--- config.mk ---
export PLATFORM = ihp-sg13g2
export DESIGN_NAME = delta_event_reconstructor
export DESIGN_NICKNAME = d
export VERILOG_FILES = /design/src/rtl/delta_event_reconstructor_pkg.sv /design/src/rtl/delta_event_reconstructor_slew_step.sv /design/src/rtl/delta_event_reconstructor.sv
export SDC_FILE = /design/constraint.sdc
export NUM_CORES = 1
export LEC_CHECK = 0
export ABC_AREA = 1
export BUFFER_PORTS_ARGS = -buffer_cell sg13g2_buf_1
export CAP_MARGIN = 15
export CORE_UTILIZATION = 52
export DETAILED_ROUTE_END_ITERATION = 10
export GPL_TIMING_DRIVEN = 0
export PLACE_DENSITY = 0.82
export RECOVER_POWER = 25
export REMOVE_ABC_BUFFERS = 1
export SETUP_SLACK_MARGIN = 0.4
export SYNTH_ARGS = -nofsm -noshare
export SYNTH_HDL_FRONTEND = slang
export SYNTH_SLANG_ARGS = --single-unit
--- constraint.sdc ---
create_clock -name clk -period 6.5 [get_ports clk]
set_input_delay 0.65 -clock clk [delete_from_list [all_inputs] [get_ports clk]]
set_output_delay 0.65 -clock clk [all_outputs]
set_load 0.02 [all_outputs]
--- src/rtl/delta_event_reconstructor_pkg.sv ---
`default_nettype none
// ============================================================================
// Module      : delta_event_reconstructor_pkg
// Description : Channel geometry, sample types and the deadband default
//               shared by the send-on-delta encoder and the reconstructor.
// Revision    : 1.0 - initial release
// ============================================================================
package delta_event_reconstructor_pkg;

    localparam int CH_W             = 2;
    localparam int NCH              = 4;
    localparam int SAMPLE_W         = 8;
    localparam int DEADBAND_DEFAULT = 2;

    typedef logic [CH_W-1:0]     ch_idx_t;
    typedef logic [SAMPLE_W-1:0] sample_t;

endpackage
`default_nettype wire

--- src/rtl/delta_event_reconstructor_slew_step.sv ---
`default_nettype none
// ============================================================================
// Module      : delta_slew_step
// Description : One ramp step: moves i_cur toward i_tgt by at most STEP.
//               Lands exactly on i_tgt when within reach, so it never
//               overshoots and never wraps past either end of the range.
// Revision    : 1.0 - initial release
// ============================================================================
module delta_slew_step #(
    parameter int DATA_W = 8,
    parameter int STEP   = 1
) (
    input  logic [DATA_W-1:0] i_cur,
    input  logic [DATA_W-1:0] i_tgt,
    output logic [DATA_W-1:0] o_nxt
);

    localparam logic [DATA_W:0] C_STEP = (DATA_W+1)'(STEP);

    logic signed [DATA_W:0] w_d;
    logic        [DATA_W:0] w_mag;

    always_comb begin
        w_d   = $signed({1'b0, i_tgt}) - $signed({1'b0, i_cur});
        w_mag = w_d[DATA_W] ? $unsigned(-w_d) : $unsigned(w_d);
        if (w_mag <= C_STEP) begin
            o_nxt = i_tgt;
        end else if (w_d[DATA_W]) begin
            o_nxt = i_cur - C_STEP[DATA_W-1:0];
        end else begin
            o_nxt = i_cur + C_STEP[DATA_W-1:0];
        end
    end

endmodule
`default_nettype wire

--- src/rtl/delta_event_reconstructor.sv ---
`default_nettype none
// ============================================================================
// Module      : delta_event_reconstructor
// Description : Rebuilds 4 sample channels from send-on-delta events by
//               slewing per-channel values toward their latest targets with
//               one round-robin ramp engine. Optional staleness flags are
//               built when DELTA_STALE_DETECT_EN is defined.
// Revision    : 1.0 - initial release
// ============================================================================
module delta_event_reconstructor
    import delta_event_reconstructor_pkg::*;
#(
    parameter int DATA_W   = 8,
    parameter int STEP     = 1,
    parameter int DEADBAND = DEADBAND_DEFAULT,
    parameter int AGE_W    = 8
) (
    input  logic              clk,
    input  logic              rst_n,
    input  logic              ev_valid,
    output logic              ev_ready,
    input  logic [CH_W-1:0]   ev_ch,
    input  logic [DATA_W-1:0] ev_val,
    input  logic [CH_W-1:0]   rd_ch,
    output logic [DATA_W-1:0] rd_val,
    output logic [NCH-1:0]    settled,
    output logic              upd_pulse,
    output logic              err,
    output logic [NCH-1:0]    stale
);

    logic [DATA_W-1:0] target_q  [NCH];
    logic [DATA_W-1:0] target_d  [NCH];
    logic [DATA_W-1:0] current_q [NCH];
    logic [DATA_W-1:0] current_d [NCH];
    ch_idx_t           scan_q, scan_d;
    logic [DATA_W-1:0] rd_val_q, rd_val_d;
    logic              upd_q, upd_d;
    logic              err_q, err_d;

    logic              w_accept;
    logic [DATA_W-1:0] w_ramp_nxt;
    logic [DATA_W-1:0] w_ev_tgt;
    logic [DATA_W:0]   w_ev_diff;
    logic              w_violation;

    // rst_n is active-high: the port is closed for the whole reset cycle
    assign ev_ready = ~rst_n;
    assign w_accept = ev_valid & ev_ready;

    delta_slew_step #(
        .DATA_W (DATA_W),
        .STEP   (STEP)
    ) u_slew (
        .i_cur (current_q[scan_q]),
        .i_tgt (target_q[scan_q]),
        .o_nxt (w_ramp_nxt)
    );

    always_comb begin
        w_ev_tgt    = target_q[ev_ch];
        w_ev_diff   = ({1'b0, ev_val} >= {1'b0, w_ev_tgt})
                    ? ({1'b0, ev_val} - {1'b0, w_ev_tgt})
                    : ({1'b0, w_ev_tgt} - {1'b0, ev_val});
        w_violation = (w_ev_diff <= (DATA_W+1)'(DEADBAND));
    end

    // Ramp reads target_q, so an event landing on the visited channel only
    // takes effect on that channel's next visit.
    always_comb begin
        target_d          = target_q;
        current_d         = current_q;
        current_d[scan_q] = w_ramp_nxt;
        if (w_accept) begin
            target_d[ev_ch] = ev_val;
        end
        scan_d   = scan_q + 1'b1;
        rd_val_d = current_q[rd_ch];
        upd_d    = w_accept;
        err_d    = err_q | (w_accept & w_violation);
    end

    always_ff @(posedge clk) begin
        if (rst_n) begin
            for (int i = 0; i < NCH; i++) begin
                target_q[i]  <= '0;
                current_q[i] <= '0;
            end
            scan_q   <= '0;
            rd_val_q <= '0;
            upd_q    <= 1'b0;
            err_q    <= 1'b0;
        end else begin
            target_q  <= target_d;
            current_q <= current_d;
            scan_q    <= scan_d;
            rd_val_q  <= rd_val_d;
            upd_q     <= upd_d;
            err_q     <= err_d;
        end
    end

    always_comb begin
        settled = '0;
        for (int i = 0; i < NCH; i++) begin
            settled[i] = (current_q[i] == target_q[i]);
        end
    end

    assign rd_val    = rd_val_q;
    assign upd_pulse = upd_q;
    assign err       = err_q;

`ifdef DELTA_STALE_DETECT_EN
    localparam logic [AGE_W-1:0] C_AGE_MAX = '1;

    generate
        for (genvar gi = 0; gi < NCH; gi++) begin : g_age
            logic [AGE_W-1:0] age_q, age_d;

            always_comb begin
                age_d = age_q;
                if (w_accept && (ev_ch == CH_W'(gi))) begin
                    age_d = '0;
                end else if (age_q != C_AGE_MAX) begin
                    age_d = age_q + 1'b1;
                end
            end

            always_ff @(posedge clk) begin
                if (rst_n) begin
                    age_q <= '0;
                end else begin
                    age_q <= age_d;
                end
            end

            assign stale[gi] = (age_q == C_AGE_MAX);
        end
    endgenerate
`else
    // AGE_W is only meaningful with staleness detection; the compare is
    // always false and keeps the parameter referenced.
    assign stale = {NCH{(AGE_W < 0)}};
`endif

endmodule
`default_nettype wire

==> results of run 1 <==
==> layer usage <==
metal   vias to the layer above  global-route usage, %
Metal5                        -                      0
Metal4                        7                  0.781
Metal3                      306                   14.4
Metal2                     2424                   26.4
Metal1                     2630                      -
==> layout by cell type (no fill, tap or decap), drive strengths merged <==
cell type	count
nand2	113
buf	101
o21ai	95
dfrbpq	76
tiehi	76
inv	67
nand3	57
a21oi	51
nor2	47
xnor2	42
a22oi	29
nand2b	25
nor2b	17
xor2	16
and2	10
nand4	6
a221oi	6
nor4	4
and3	4
tielo	4
or2	3
nor3	2
a21o	1
==> where the power goes <==
part | internal (mW) | switching, mW
sequential | 0.708 | 0.0441
combinational | 0.206 | 0.362
clock | 0.188 | 0.126
total | 1.10 | 0.532
==> cell type report <==
cell class,count,area (um^2)
clock inverter,4,21.8
tie,80,581
inverter,63,383
clock buffer,17,392
multi-input combinational,528,5070
fill,977,7120
timing repair buffer,84,610
sequential,76,3720
==> state kept, by name, indices dropped and copies added (netlist names) <==
name	count
current_q	32
err	1
rd_val	8
scan_q	2
target_q	32
upd_pulse	1
==> final timing paths <==
kind	startpoint	slack, ns	cells after the start	end
worst max-delay path	scan_q[0]	2.59	29	current_q[22]
worst min register to register	err	0.31	2	err
worst min-delay path	err	0.31	2	err
worst max register to register	scan_q[0]	2.59	29	current_q[22]
==> worst register-to-register path, delay by kind of cell (launching register included) <==
family | cells | stage delay [ns]
AND/OR/NAND/NOR | 12 | 0.78
AO/OA/AOI/OAI | 5 | 0.80
flip-flops | 1 | 0.21
XOR/XNOR | 1 | 0.18
buffers and inverters | 11 | 1.82
==> kinds of logic (layout without fill, tap and decap cells) <==
family | count (synthesis) | in the layout | synth area share [%]
and+or+nand+nor | 288 | 288 | 25.7
buffers and inverters | 100 | 168 | 8.22
AOI/OAI and AO/OA | 182 | 182 | 18.3
other | 2 | 80 | 0.151
xor gates and xnor gates | 58 | 58 | 8.77
DFF | 76 | 76 | 38.8
==> per-stage QoR <==
stage               total power [mW]  setup WS (ns)
floorplan                       1.16           3.74
global placement                1.27           3.11
detailed placement              1.32           2.61
CTS                             1.63           2.60
global route                    1.72           2.25
finish                          1.63           2.59
==> key figures, run 1 <==
Global route
  – GRT Residual Overflow: 0
  – Largest net degree at the start of global routing: 17
  – Combined global-route utilization of all metal layers: 10.0%
  – Number of global-route vias before repair: 5,029
  – Antenna violations before repair: 0
  – First-pass GRT wire length: 33,300 um

Die
  – Number of tapcells: 0
  – Floorplan die height: 171 um
  – Placeable Area: 17,900 um^2
  – Full die area: 29,200 um^2
  – Die Wd: 171 um
  – I/O pin count: 34
  – Standard-cell rows: 35
  – Starting density of the core: a little over half

STA
  – Number of pins with negative max-slew slack in the final report: 0
  – Count of final hold-check violations: 0
  – Max frequency: 256 MHz
  – Actual slew at the worst max-slew pin: 0.364 ns
  – Setup repair after global routing missed its margin: no
  – # setup viols final: 0
  – Max Clock Skew: 0.00718 ns
  – Number of max-fanout violations in the final report: 1
  – Final critical path time including I/O delays and setup: ~3.9 ns
  – Fraction of the cycle the final worst path needs: between 60% and 70%
  – Max transition margin: 85.5%
  – Worst hold slack after final layout: 0.308 ns
  – TNS Setup: 0 ns

Yosys
  – FF+latch count, synth: between 70 and 80
  – Post-synth design cell area: just under 10,000 um^2
  – Number of standard cells after synthesis: 706
  – Yosys top cell by area: dfrbpq_1
  – Main synth FF type: dfrbpq_1
  – Avg Synthesized Cell Area: 13.6 um^2
  – Library cells used by synthesis: 32
  – Largest cells by area after synthesis: dfrbpq_1 39%, o21ai_1 9.0%, nand2_1 6.7%
  – Post-synth top cells: 95 x o21ai_1, 89 x nand2_1, 76 x dfrbpq_1
  – Yosys warnings: 1
  – Most instantiated library cell after synthesis: o21ai_1
  – Share of the synthesized area in the top cell type: approximately two fifths
  – Share of the yosys chip area belonging to registers: 38.8%

Pwr
  – Static power due to leakage: 492 nW
  – Maximum vdd drop: 2440 uV
  – Cell area power density: 152 nW/um^2

Route
  – Post-route antenna net violation count: 0
  – Wire length per cell: 24.9 um
  – Total routed wire length on the Metal2 layer: 10,600 um
  – Post-detailed-route via-to-cell ratio: 6.30
  – Final routed DRC violation total: 0
  – Detailed Routing Iterations Pass 1: 5
  – Metal4 routed WL: 1770 um
  – Highest metal layer with signal wires: Metal5
  – Via count: ~5.4k
  – Initial detailed-routing violation count: 476
  – Routed length on Metal3: 8750 um
  – Routed wire length: 21,200 um

Clock tree
  – CTS Hold Buffers Added: 0
  – Number of H-tree branching levels: 4
  – Total clock buffers created by CTS: 17
  – Clock tree from TritonCTS: done
  – Buffer levels on the longest clock path: 2
  – Root cell of the clock tree: buf_4
  – CTS clock-pin slew for the worst setup and hold paths: 0.03 ns
  – Number of sinks handled by clock tree synthesis: 76
  – Post-CTS Resized: 0
  – Clock network latency to the later pin of the worst-skew pair: 0.34 ns
  – Number of post-CTS setup repair buffers: 0

Worst setup path
  – Slowest stage cell, crit path: o21ai_1
  – Signal arrival time at the worst endpoint: 4.12 ns
  – Number of buffers and inverters on the critical path: 11
  – Worst setup SP type: flop
  – Type of the setup path with the least slack: flop to flop
  – Worst path required time: 6.71 ns
  – Category of cells accounting for the largest share of critical-path delay: buffers and inverters
  – Crit-path max FO: 8
  – Delay of the slowest critical-path stage: 0.30 ns
  – Most frequent cell on the critical path: nand2_2
  – Type of element capturing the critical path: flop

Job
  – Maxcap violations: 0

Placed design
  – Post-placement cell count: around 830
  – Final estimated routing congestion in global placement: 0.479
  – Post-DP HPWL: ~17,000 um
  – Count of port buffers added during placement: 29
  – Total placed instance area: 10,400 um^2

Outcome
  – Failing checks: max-fanout violations
  – Run status: finished, violations left

Finish
  – Final #Nets: 865
  – Post-layout instance count excluding filler cells: about 850
  – Final antenna diode count: 0
  – Final core utilization: between 60% and 70%
  – Fraction of final layout cells sized beyond drive strength 1: roughly 6.7%
  – Layout Area Growth over Synthesis: 12.3%
  – Area of all placed cells without fillers: 10,800 um^2

Hold path
  – Hold Crit Class: flop to flop
No activity file was read; power rests on OpenSTA's default activity.
==> run 2, diff against run 1 <==
==> constraint.sdc (replaced) <==
create_clock -name clk -period 4 [get_ports clk]
set_input_delay 0.4 -clock clk [delete_from_list [all_inputs] [get_ports clk]]
set_output_delay 0.4 -clock clk [all_outputs]
set_load 0.02 [all_outputs]
==> key figures, run 2 (synthesis gave the netlist of run 1 again) <==
Finish
  – Fraction of final layout cells sized beyond drive strength 1: 8.28%
  – Area of combinational cells with multiple inputs: 5070 um^2
  – Layout Area Growth over Synthesis: 13.1%
  – Top library cells by usage in the layout, fill and taps aside: 95 x o21ai_1, 89 x nand2_1, 76 x dfrbpq_1, 76 x tiehi, 75 x buf_1
  – Number of fill cells in the layout: 979
  – Final #Nets: 870
  – Storage element area: ~3700 um^2
  – Final antenna diode count: 0
  – Most common cell after layout, fill and taps aside: o21ai_1
  – Post-layout instance count excluding filler cells: 857

Placed design
  – Post-DP HPWL: 17,000 um
  – Post-placement cell count: 831
  – Count of port buffers added during placement: 29
  – Final estimated routing congestion in global placement: 0.479

Clock tree
  – CTS Hold Buffers Added: 0
  – Number of H-tree branching levels: 4
  – Total clock buffers created by CTS: 17
  – Clock tree from TritonCTS: done
  – Root cell of the clock tree: buf_4
  – Number of sinks handled by clock tree synthesis: 76
  – CTS clock-pin slew for the worst setup and hold paths: 0.03 ns
  – Buffer levels on the longest clock path: 2
  – Clock network latency to the later pin of the worst-skew pair: around 0.34 ns

STA
  – Number of max-fanout violations in the final report: 1
  – Fraction of the cycle the final worst path needs: 85.8%
  – Max transition margin: 85.1%
  – Max Clock Skew: between 0.006 and 0.007 ns
  – Final critical path time including I/O delays and setup: 3.43 ns
  – # setup viols final: 0
  – TNS Setup: 0 ns
  – Count of final hold-check violations: 0
  – Setup repair after global routing missed its margin: no
  – Actual slew at the worst max-slew pin: 0.374 ns
  – Number of pins with negative max-slew slack in the final report: 0
  – Max frequency: 291 MHz

Pwr
  – Cell area power density: 249 nW/um^2
  – Total power after layout: 2.70 mW
  – Maximum vdd drop: 3270 uV
  – Static power due to leakage: approximately 500 nW

Route
  – Wire length per cell: approximately 25 um
  – Total routed wire length on the Metal2 layer: about 11,000 um
  – Metal4 routed WL: 1890 um
  – Highest metal layer with signal wires: Metal5
  – Final routed DRC violation total: 0
  – Routed wire length: around 21,000 um
  – Post-detailed-route via-to-cell ratio: ~6.3
  – Via count: 5,414
  – Post-route antenna net violation count: 0
  – Routed length on Metal3: roughly 8800 um
  – Detailed Routing Iterations Pass 1: 5
  – Initial detailed-routing violation count: 509

Die
  – Floorplan die height: 171 um
  – Standard-cell rows: 35
  – Die Wd: between 150 and 200 um
  – Full die area: 29,200 um^2
  – Number of tapcells: 0
  – Placeable Area: 17,900 um^2
  – I/O pin count: 34
  – Starting density of the core: 53.6%

Worst setup path
  – Signal arrival time at the worst endpoint: 3.64 ns
  – R2r endpoint: current_q[6]
  – Crit. Startpoint: scan_q[0]
  – Slowest stage cell, crit path: buf_1
  – Type of the setup path with the least slack: flop to flop
  – Worst path required time: 4.21 ns
  – Worst setup SP type: flop
  – Crit-path max FO: 8
  – Delay of the slowest critical-path stage: around 0.26 ns
  – R2r setup slk: approximately 0.57 ns
  – Logic depth of the worst register-to-register path: 35
  – Most frequent cell on the critical path: nand2_2
  – Critical path capture point: current_q[6]
  – Type of element capturing the critical path: flop
  – Start of the worst register-to-register path: scan_q[0]

Hold path
  – Hold Crit Class: input port to flop

Global route
  – GRT Residual Overflow: 0
  – First-pass GRT wire length: around 33,000 um
  – Number of global-route vias before repair: between 5k and 6k
  – Combined global-route utilization of all metal layers: 10.1%
  – Largest net degree at the start of global routing: 17
  – Antenna violations before repair: 0

Outcome
  – Failing checks: max-fanout violations
  – Run status: finished, violations left

Job
  – Maxcap violations: 0
## run 2: cell count changes in the layout (fill, tap and decap cells not counted)
cell | before | now
buf_4 | 1 | 3
buf_1 | 84 | 75
buf_2 | 0 | 12
## run 2: area by class of cell
class | count | area share (%)
Multi-Input combinational cell | 528 | 46.7
Clock buffer | 17 | 3.61
Inverter | 63 | 3.53
Sequential cell | 76 | 34.3
Clock inverter | 4 | 0.201
Tie cell | 80 | 5.35
Timing Repair Buffer | 89 | 6.28
## run 2: worst max-delay path, delay by kind of cell, from the launching register on
family / cells / cell delay [ns]
buffers and inverters: 10 / 1.41
AND/OR/NAND/NOR: 21 / 1.25
AO/OA/AOI/OAI: 4 / 0.44
flip-flops: 1 / 0.21
## run 2: worst min-delay path by stage
stage / from / endpoint / depth (start not counted)
after floorplan: current_q[2] / current_q[2] / 2
after global placement: err / err / 2
after detailed placement: err / err / 2
after CTS: ev_valid / upd_pulse / 2
after global routing: ev_valid / upd_pulse / 2
final: ev_valid / upd_pulse / 2
## run 2: repair_timing
action	in CTS	in global routing
setup buffers	4	1
endpoints found under the hold margin	0	0
pin swaps	4	1
resized for setup	4	12
endpoints found under the setup margin	28	32
## run 2: power breakdown
group	total (mW)	switching (mW)	internal, mW
logic	0.971	0.600	0.371
clock network	0.511	0.206	0.305
registers	1.22	0.0715	1.15
total	2.70	0.878	1.83
## run 2: metal layers
metal   global-route usage (%)  vias to the layer above
Metal1                       -                     2637
Metal2                    26.4                     2456
Metal3                    14.4                      317
Metal4                   0.828                        4
Metal5                       0                        -
## run 2: per-stage QoR
step	area, um^2	setup WS, ns	hold WS (ns)	utilization, %
3_5_place_dp	10400	0.106	0.302	57.9
2_1_floorplan	9760	1.24	0.286	-
3_3_place_gp	9970	0.607	0.287	55.7
4_1_cts	10800	0.434	0.284	60.5
6_report	10900	0.569	0.296	60.6
5_1_grt	10900	0.307	0.280	60.6
